[src/rtl/load_run_ctrl.sv]
// Purpose : loads IMEM, RF and DMEM from a word stream, holds core reset, then runs the core until halt or timeout.
// Latency : an accepted load word appears on wr_en/wr_addr/wr_data exactly one cycle after acceptance.
// Backpress: in_ready is high only in the load states; in_valid low stalls loading with no state or address change.
module load_run_ctrl #(
  parameter int DATA_W     = 32,
  parameter int IMEM_DEPTH = 64,
  parameter int RF_DEPTH   = 32,
  parameter int DMEM_DEPTH = 64,
  parameter int RST_CYCLES = 1,
  parameter int RUN_CYCLES = 6,
  localparam int MAX_DEPTH = (IMEM_DEPTH > RF_DEPTH)
                             ? ((IMEM_DEPTH > DMEM_DEPTH) ? IMEM_DEPTH : DMEM_DEPTH)
                             : ((RF_DEPTH > DMEM_DEPTH) ? RF_DEPTH : DMEM_DEPTH),
  localparam int AW        = (MAX_DEPTH > 1) ? $clog2(MAX_DEPTH) : 1
) (
  input  logic              clk,
  input  logic              rst,
  input  logic              start,
  input  logic              in_valid,
  input  logic [DATA_W-1:0] in_data,
  output logic              in_ready,
  output logic [2:0]        wr_en,
  output logic [AW-1:0]     wr_addr,
  output logic [DATA_W-1:0] wr_data,
  output logic              core_rst_n,
  input  logic              halt,
  output logic [31:0]       cycle_cnt,
  output logic              busy,
  output logic              done,
  output logic              timeout
);

  // Elaboration-time guards against degenerate parameter choices.
  if (IMEM_DEPTH < 1) begin : g_bad_imem
    $error("load_run_ctrl: IMEM_DEPTH must be >= 1");
  end
  if (RF_DEPTH < 1) begin : g_bad_rf
    $error("load_run_ctrl: RF_DEPTH must be >= 1");
  end
  if (DMEM_DEPTH < 1) begin : g_bad_dmem
    $error("load_run_ctrl: DMEM_DEPTH must be >= 1");
  end
  if (RST_CYCLES < 1) begin : g_bad_rst
    $error("load_run_ctrl: RST_CYCLES must be >= 1");
  end
  if (RUN_CYCLES < 1) begin : g_bad_run
    $error("load_run_ctrl: RUN_CYCLES must be >= 1");
  end

  // Last word address of each region; hitting it moves on to the next region.
  localparam logic [AW-1:0] IMEM_LAST = AW'(IMEM_DEPTH - 1);
  localparam logic [AW-1:0] RF_LAST   = AW'(RF_DEPTH - 1);
  localparam logic [AW-1:0] DMEM_LAST = AW'(DMEM_DEPTH - 1);

  // Terminal counts for the reset hold and the run window.
  localparam logic [31:0] HOLD_LAST = 32'(RST_CYCLES - 1);
  localparam logic [31:0] RUN_LAST  = 32'(RUN_CYCLES - 1);

  // One-hot write strobes per target memory.
  localparam logic [2:0] WE_IMEM = 3'b001;
  localparam logic [2:0] WE_RF   = 3'b010;
  localparam logic [2:0] WE_DMEM = 3'b100;

  typedef enum logic [2:0] {
    IDLE   = 3'd0,
    LOAD_I = 3'd1,
    LOAD_R = 3'd2,
    LOAD_D = 3'd3,
    HOLD   = 3'd4,
    RUN    = 3'd5,
    DONE   = 3'd6
  } state_t;

  state_t              state_q, state_d;
  logic [AW-1:0]       addr_q, addr_d;
  logic [31:0]         hold_cnt_q, hold_cnt_d;
  logic [31:0]         cycle_cnt_q, cycle_cnt_d;
  logic                timeout_q, timeout_d;
  logic [2:0]          wr_en_q, wr_en_d;
  logic [AW-1:0]       wr_addr_q, wr_addr_d;
  logic [DATA_W-1:0]   wr_data_q, wr_data_d;

  logic                loading;
  logic                accept;
  logic                region_last;
  logic [2:0]          region_we;

  // Decode which region is being loaded and whether the current word closes it.
  always_comb begin
    loading     = 1'b0;
    region_last = 1'b0;
    region_we   = 3'b000;
    case (state_q)
      LOAD_I: begin
        loading     = 1'b1;
        region_last = (addr_q == IMEM_LAST);
        region_we   = WE_IMEM;
      end
      LOAD_R: begin
        loading     = 1'b1;
        region_last = (addr_q == RF_LAST);
        region_we   = WE_RF;
      end
      LOAD_D: begin
        loading     = 1'b1;
        region_last = (addr_q == DMEM_LAST);
        region_we   = WE_DMEM;
      end
      default: begin
        loading     = 1'b0;
        region_last = 1'b0;
        region_we   = 3'b000;
      end
    endcase
  end

  assign accept = in_valid & loading;

  // Register each accepted word as a one-cycle write; strobes drop otherwise while address/data hold.
  always_comb begin
    wr_en_d   = 3'b000;
    wr_addr_d = wr_addr_q;
    wr_data_d = wr_data_q;
    if (accept) begin
      wr_en_d   = region_we;
      wr_addr_d = addr_q;
      wr_data_d = in_data;
    end
  end

  // Next-state logic plus the load address, hold and run counters it steers.
  always_comb begin
    state_d     = state_q;
    addr_d      = addr_q;
    hold_cnt_d  = hold_cnt_q;
    cycle_cnt_d = cycle_cnt_q;
    timeout_d   = timeout_q;
    case (state_q)
      IDLE, DONE: begin
        if (start) begin
          state_d     = LOAD_I;
          addr_d      = '0;
          cycle_cnt_d = '0;
          timeout_d   = 1'b0;
        end
      end
      LOAD_I, LOAD_R, LOAD_D: begin
        if (accept) begin
          if (region_last) begin
            addr_d = '0;
            case (state_q)
              LOAD_I:  state_d = LOAD_R;
              LOAD_R:  state_d = LOAD_D;
              default: begin
                state_d    = HOLD;
                hold_cnt_d = '0;
              end
            endcase
          end else begin
            addr_d = addr_q + 1'b1;
          end
        end
      end
      HOLD: begin
        if (hold_cnt_q == HOLD_LAST) begin
          state_d = RUN;
        end else begin
          hold_cnt_d = hold_cnt_q + 32'd1;
        end
      end
      RUN: begin
        // The exiting cycle still counts as a run cycle; halt wins over timeout.
        cycle_cnt_d = cycle_cnt_q + 32'd1;
        if (halt) begin
          state_d   = DONE;
          timeout_d = 1'b0;
        end else if (cycle_cnt_q == RUN_LAST) begin
          state_d   = DONE;
          timeout_d = 1'b1;
        end
      end
      default: begin
        state_d = IDLE;
      end
    endcase
  end

  // State and datapath registers with synchronous reset taking priority over everything.
  always_ff @(posedge clk) begin
    if (rst) begin
      state_q     <= IDLE;
      addr_q      <= '0;
      hold_cnt_q  <= '0;
      cycle_cnt_q <= '0;
      timeout_q   <= 1'b0;
      wr_en_q     <= 3'b000;
      wr_addr_q   <= '0;
      wr_data_q   <= '0;
    end else begin
      state_q     <= state_d;
      addr_q      <= addr_d;
      hold_cnt_q  <= hold_cnt_d;
      cycle_cnt_q <= cycle_cnt_d;
      timeout_q   <= timeout_d;
      wr_en_q     <= wr_en_d;
      wr_addr_q   <= wr_addr_d;
      wr_data_q   <= wr_data_d;
    end
  end

  assign in_ready   = loading;
  assign wr_en      = wr_en_q;
  assign wr_addr    = wr_addr_q;
  assign wr_data    = wr_data_q;
  assign core_rst_n = (state_q == RUN);
  assign busy       = (state_q != IDLE) && (state_q != DONE);
  assign done       = (state_q == DONE);
  assign timeout    = timeout_q;
  assign cycle_cnt  = cycle_cnt_q;

endmodule

[config.mk]
export PLATFORM = asap7
export DESIGN_NAME = load_run_ctrl
export DESIGN_NICKNAME = d
export VERILOG_FILES = /design/src/rtl/load_run_ctrl.sv
export SDC_FILE = /design/constraint.sdc
export NUM_CORES = 1
export LEC_CHECK = 0
export BUFFER_PORTS_ARGS = -buffer_cell BUFx4_ASAP7_75t_R
export CAP_MARGIN = 20
export CELL_PAD_IN_SITES_DETAIL_PLACEMENT = 0
export CELL_PAD_IN_SITES_GLOBAL_PLACEMENT = 1
export CORE_ASPECT_RATIO = 1.5
export CORE_MARGIN = 1.2
export CORE_UTILIZATION = 25
export CORNER = BC
export DETAILED_ROUTE_END_ITERATION = 8
export PLACE_DENSITY_LB_ADDON = 0.12
export SYNTH_ARGS = -nofsm -noshare
export SYNTH_HDL_FRONTEND = slang
export SYNTH_SLANG_ARGS = --single-unit
[constraint.sdc]
# times in ps, capacitances in fF
create_clock -name clk -period 280 [get_ports clk]
set_input_delay 14 -clock clk [delete_from_list [all_inputs] [get_ports clk]]
set_output_delay 14 -clock clk [all_outputs]
set_load 2 [all_outputs]
Word-level counts from Yosys, hierarchy flattened

Index checks and enable logic that the tools add are counted.

Logic and storage cells: 73
Bits of input ports: 37
Flip-flop bits (word level): 115

Equality and inequality tests: 17
$add $sub $neg: 3
Bitwise operators: 2
Muxes and demuxes: 26
Reduce and logical (&&, ||, !) cells: 17

Operators with widths:

| operator                                                         | count |
|---|---|
| 32-bit 2-to-1 mux                                                | 5 |
| 32-bit one-hot mux with 2 select lines                           | 2 |
| 32-bit by 1-bit adder with 32-bit output, second input constant  | 2 |
| 32-bit by 3-bit == test with 1-bit output, second input constant | 1 |
| 32-bit logical NOT                                               | 1 |
| 3-bit 2-to-1 mux                                                 | 6 |
| 6-bit 2-to-1 mux                                                 | 3 |
| 3-bit one-hot mux with 4 select lines                            | 1 |
| 6-bit one-hot mux with 2 select lines                            | 1 |
| 5-bit AND reduction                                              | 2 |
| 3-bit == test, second input constant                             | 3 |
| 3-bit one-hot mux with 3 select lines                            | 1 |
| 2-bit != test, second input constant                             | 4 |
| 2-bit OR reduction                                               | 4 |
| 6-bit by 1-bit adder with 6-bit output, second input constant    | 1 |
| 3-bit by 2-bit == test with 1-bit output, second input constant  | 2 |
| 6-bit by 5-bit == test with 1-bit output, second input constant  | 1 |
| 6-bit == test, second input constant                             | 1 |
| 3-bit one-hot mux with 2 select lines                            | 1 |
| 3-bit AND reduction                                              | 2 |
| 2-bit nonzero test                                               | 3 |
| 1-bit 2-to-1 mux                                                 | 4 |
| 2-bit by 1-bit != test with 1-bit output, second input constant  | 2 |
| 1-bit one-hot mux with 2 select lines                            | 2 |
| other kinds (10)                                                 | 10 |

Logic depth before layout (Yosys ltp)

Depth in word-level cells: 6
Mapped depth: 9
Gate-level depth less buffers: 7

Worst setup path after synthesis

OpenSTA, ideal clock, no wires.

Path type: register -> register
Start: register cycle_cnt_q[2] (netlist: cycle_cnt[2])
End: register cycle_cnt_q[19] (netlist: cycle_cnt[19])
Cell stages (with the launch flop): 8
Library setup time: 15.2 ps
Path slack: 39.3 ps
Period minus slack after synthesis: 240.7 ps
Arrival: 225.5 ps
Cells stage by stage: DFFHQNx1 > OR4x1 > OR5x1 > BUFx3 > OR3x1 > OR2x2 > OR5x1 > OAI21x1

Longest elaborated chain between the ends: 2

RTL lines:

| what                                     | RTL line | RTL |
|---|---|---|
| start: declaration                       | 77       | `logic [31:0] cycle_cnt_q, cycle_cnt_d;` |
| start signal: assignment                 | 203      | `cycle_cnt_q <= cycle_cnt_d;` |
| 32-bit by 1-bit adder with 32-bit output | 173      | `cycle_cnt_d = cycle_cnt_q + 32'd1;` |
| 32-bit one-hot mux with 2 select lines   | 138      | `case (state_q)` |

No other way between the ends.
A chain may end at the register's enable or synchronous reset.

Worst setup path after layout

Start: register cycle_cnt_q[1] (netlist: cycle_cnt[1])
End: register cycle_cnt_q[29] (netlist: cycle_cnt[29])

Same word-level chain as after synthesis.

==> run summary <==
SYNTH
------------------------------------------------------------------------------
Synthesized area divided by synthesized cell count .............. 0.1221 sq um
Area contributors post-synth .................................... DFFHQNx1_ASAP7_75t_R, OA211x2_ASAP7_75t_R, OR3x1_ASAP7_75t_R, INVx1_ASAP7_75t_R, OR2x2_ASAP7_75t_R
Cell count after synthesis ......................................          691
Post-synth cell types ...........................................           31
Post-synthesis instance area ....................................  84.35 sq um
Top cell type's share of synthesized area .......................       39.76%
Share of the yosys chip area belonging to registers .............       39.76%
Syn nets ........................................................          728
Cell type contributing the most total cell area after synthesis . DFFHQNx1_ASAP7_75t_R
Number of warnings printed during yosys synthesis ...............            1
Seq cells post-synth ............................................          115

TIMING
------------------------------------------------------------------------------
Max-slew violations .............................................            0
Setup clock skew after layout ...................................     5.985 ps
Slew at the pin closest to its max-slew limit ...................     78.92 ps
Final number of setup-violating endpoints .......................            0
Final Cycle Share ...............................................       90.24%
Final-report hold violation count ...............................            0
Worst slew margin ...............................................       75.34%
Unrepaired setup endpoints after global routing .................           no
Post-layout min period ..........................................     252.7 ps
Maximum operating frequency .....................................     3958 MHz
Final setup TNS .................................................         0 ps

WORST SETUP PATH
------------------------------------------------------------------------------
Crit-path max cell delay ........................................        45 ps
Kind of capture point of the worst setup path ...................    flip-flop
Reg2Reg Setup Slack .............................................        27 ps
Cell seen most often among critical-path stages ................. OR5x1_ASAP7_75t_R
Required time at the worst-slack endpoint .......................       333 ps
Crit Path Max Fanout ............................................            8
Startpoint types ................................................    flip-flop
Reg2Reg Capture Point ........................................... cycle_cnt[29]
Ordered list of cells on the worst path ......................... OR4x1 > OR5x1 > OR5x1 > OR3x1 > OA211x2 > OA21x2
Max stage delay cell, worst path ................................ DFFHQNx1_ASAP7_75t_R
Worst Path Class, Setup ......................................... flip-flop to flip-flop
Source of the worst register-to-register timing path ............ cycle_cnt[1]
Data arrival time of the critical path ..........................       306 ps
Worst Reg-to-Reg Cells ..........................................            6

GRT
------------------------------------------------------------------------------
Sum of overflow across all layers after global routing ..........            0
Global-route usage over all layers ..............................       6.223%
Pin count of the biggest net entering global routing ............           42
Number of global-route vias before repair .......................         6585
Wire length of the first global-routing pass ....................     3.393 mm

CLOCK NETWORK
------------------------------------------------------------------------------
CTS tree ........................................................         done
Clock buffers created by TritonCTS ..............................           17
CTS HTree Levels ................................................            4
CTS Root Buffer Type ............................................ BUFx8_ASAP7_75t_R
Number of hold-repair buffers added at the cts stage ............           39
Worst-path clk slew .............................................         9 ps
Number of cells upsized or downsized after cts ..................            0
Post-CTS Setup Bufs .............................................            0
Clock Sinks .....................................................          115
Clock Latency Late Sink .........................................        60 ps
CTS max path bufs ...............................................            2

WORST HOLD PATH
------------------------------------------------------------------------------
Origin of the worst min-delay path ..............................     in_valid
Hold crit path type ............................................. input port to flip-flop
Hold-critical path endpoint .....................................     wr_en[0]
Hold Path Cell Cnt ..............................................            4

PLACE
------------------------------------------------------------------------------
Detail Placement HPWL ...........................................     1.608 mm
Number of buffers added on ports ................................          114
Last weighted congestion value of the routability-driven placer .       0.5477

ROUTE
------------------------------------------------------------------------------
DR WL/cell ......................................................     2.134 um
Remaining DRCs ..................................................            0
Number of DRC violations after detailed-routing iteration 0 .....          108
Mean number of vias per cell ....................................        6.554
WL final ........................................................     2.187 mm
Via count .......................................................         6718
WL M3 ...........................................................     1.129 mm
Residual antenna-violating net count after detailed routing .....            0
WL M4 ...........................................................       138 um
Pre-antenna DRT Iters ...........................................            3
Wire length on M2 ...............................................       813 um

LAYOUT
------------------------------------------------------------------------------
Net count of the finished layout ................................          885
Antenna diode instance count ....................................            0
Post-synthesis to final-layout area growth ......................       31.41%
Fraction of layout instances using a drive strength above 1 .....       39.95%
Filler Cell Count ...............................................         1581

POWER AND IR DROP
------------------------------------------------------------------------------
Worst vdd ir ....................................................   0.006992 V
Leakage component of the power ..................................   0.07408 uW
Total power draw ................................................      2497 uW
Areal power density over the cells .............................. 22530 mW/mm^2

DIE
------------------------------------------------------------------------------
Floorplan row count .............................................           82
Initial Util ....................................................       25.56%
Boundary pin count ..............................................          115
Core Region .....................................................  330.0 sq um
Horizontal die dimension ........................................     17.40 um
Chip height .....................................................     24.90 um
Die outline area ................................................  433.1 sq um

JOB
------------------------------------------------------------------------------
Max-cap violations ..............................................            0

STATUS
------------------------------------------------------------------------------
Outcome .........................................................    completed

==> cell families (layout without fill, tap and decap cells) <==
kind of cell           Yosys count  after routing  synth area share, %
buffers and inverters          147            317                9.179
AO/OA/AOI/OAI                  161            161                21.40
flip-flops                     115            115                39.76
AND/OR/NAND/NOR                265            265                29.09
XOR/XNOR                         3              3               0.5704
==> placed cells by master, fill, tap and decap left out, drive strengths merged <==
master,count
BUF,207
DFFHQN,115
INV,110
OR3,55
OR2,51
OA211,44
NOR2,39
AO21,33
NAND2,26
AOI21,26
OA21,25
AND3,24
OR4,20
OAI21,19
AND4,18
OR5,14
AND2,8
AND5,8
AOI211,6
XNOR2,3
AO32,3
OAI22,2
AO22,1
AO31,1
OA222,1
NOR3,1
NAND3,1
==> Yosys cell counts, drive strengths merged <==
cell type and count:
AO32 3, OAI22 2, OR4 20, AO22 1, AOI21 26, AO31 1, AND3 24, DFFHQN 115
OA211 44, INV 108, AOI211 6, BUF 39, AND5 8, NAND3 1, AND4 18, OA21 25
XNOR2 3, NOR2 39, OR5 14, NAND2 26, OAI21 19, AND2 8, OR2 51, OR3 55
AO21 33, NOR3 1, OA222 1
==> through the flow <==
stage / area (sq um) / worst slack [ps] / hold slack, ps / util (%) / cells
after floorplan: 84.35 / 39.30 / 19.67 / - / 691
after global placement: 99.86 / 27.67 / 37.06 / 30.26 / 954
after detailed placement: 99.86 / 27.23 / 35.92 / 30.26 / 954
after CTS: 110.8 / 27.22 / 3.032 / 33.59 / 1025
after global routing: 110.8 / 19.88 / 4.975 / 33.59 / 1025
final: 110.8 / 27.34 / 6.209 / 33.59 / 1025
==> power breakdown <==
group / switching [uW] / leakage, uW / internal, uW / total [uW]
clock network: 322 / 0.00799 / 806 / 1130
registers: 34.5 / 0.0189 / 752 / 787
logic: 284 / 0.0472 / 299 / 583
total: 640 / 0.0741 / 1860 / 2500
==> routing by layer <==
layer  share of wire, %  GRT usage (%)
M2                   37          12.50
M4                  6.3          2.485
M7                    0              0
M5                  4.8          2.151
M6                    0              0
M3                   52          13.08
==> state kept, by name, indices dropped and copies added (netlist names) <==
name and cells:
addr_q 6, cycle_cnt 32, hold_cnt_q 32, state_q 3, timeout 1, wr_addr 6
wr_data 32, wr_en 3
==> how the worst max path moves through the flow <==
stage / from / to / slack, ps / cells past startpoint
2_1_floorplan: cycle_cnt[2] / cycle_cnt[19] / 39 / 7
3_3_place_gp: hold_cnt_q[7] / hold_cnt_q[27] / 28 / 6
3_5_place_dp: cycle_cnt[10] / cycle_cnt[22] / 27 / 6
4_1_cts: hold_cnt_q[7] / hold_cnt_q[27] / 27 / 6
5_1_grt: hold_cnt_q[7] / hold_cnt_q[27] / 20 / 6
6_report: cycle_cnt[1] / cycle_cnt[29] / 27 / 6
==> worst max-delay path, delay by kind of cell (launching register included) <==
kind               cells  cell delay, ps
and+or+nand+nor        4             150
DFF                    1              45
AOI/OAI and AO/OA      2              49
==> cell type report <==
| type | count | area, sq um | area share [%] |
|---|---|---|---|
| tap | 164 | 4.782 | 4.315 |
| clock inverter | 2 | 0.1750 | 0.1579 |
| sequential | 115 | 33.53 | 30.26 |
| inverter | 108 | 4.739 | 4.275 |
| timing repair buffer | 177 | 16.58 | 14.96 |
| multi-input combinational | 429 | 43.07 | 38.86 |
| clock buffer | 30 | 7.961 | 7.182 |
(Power assumes the default switching activity.)
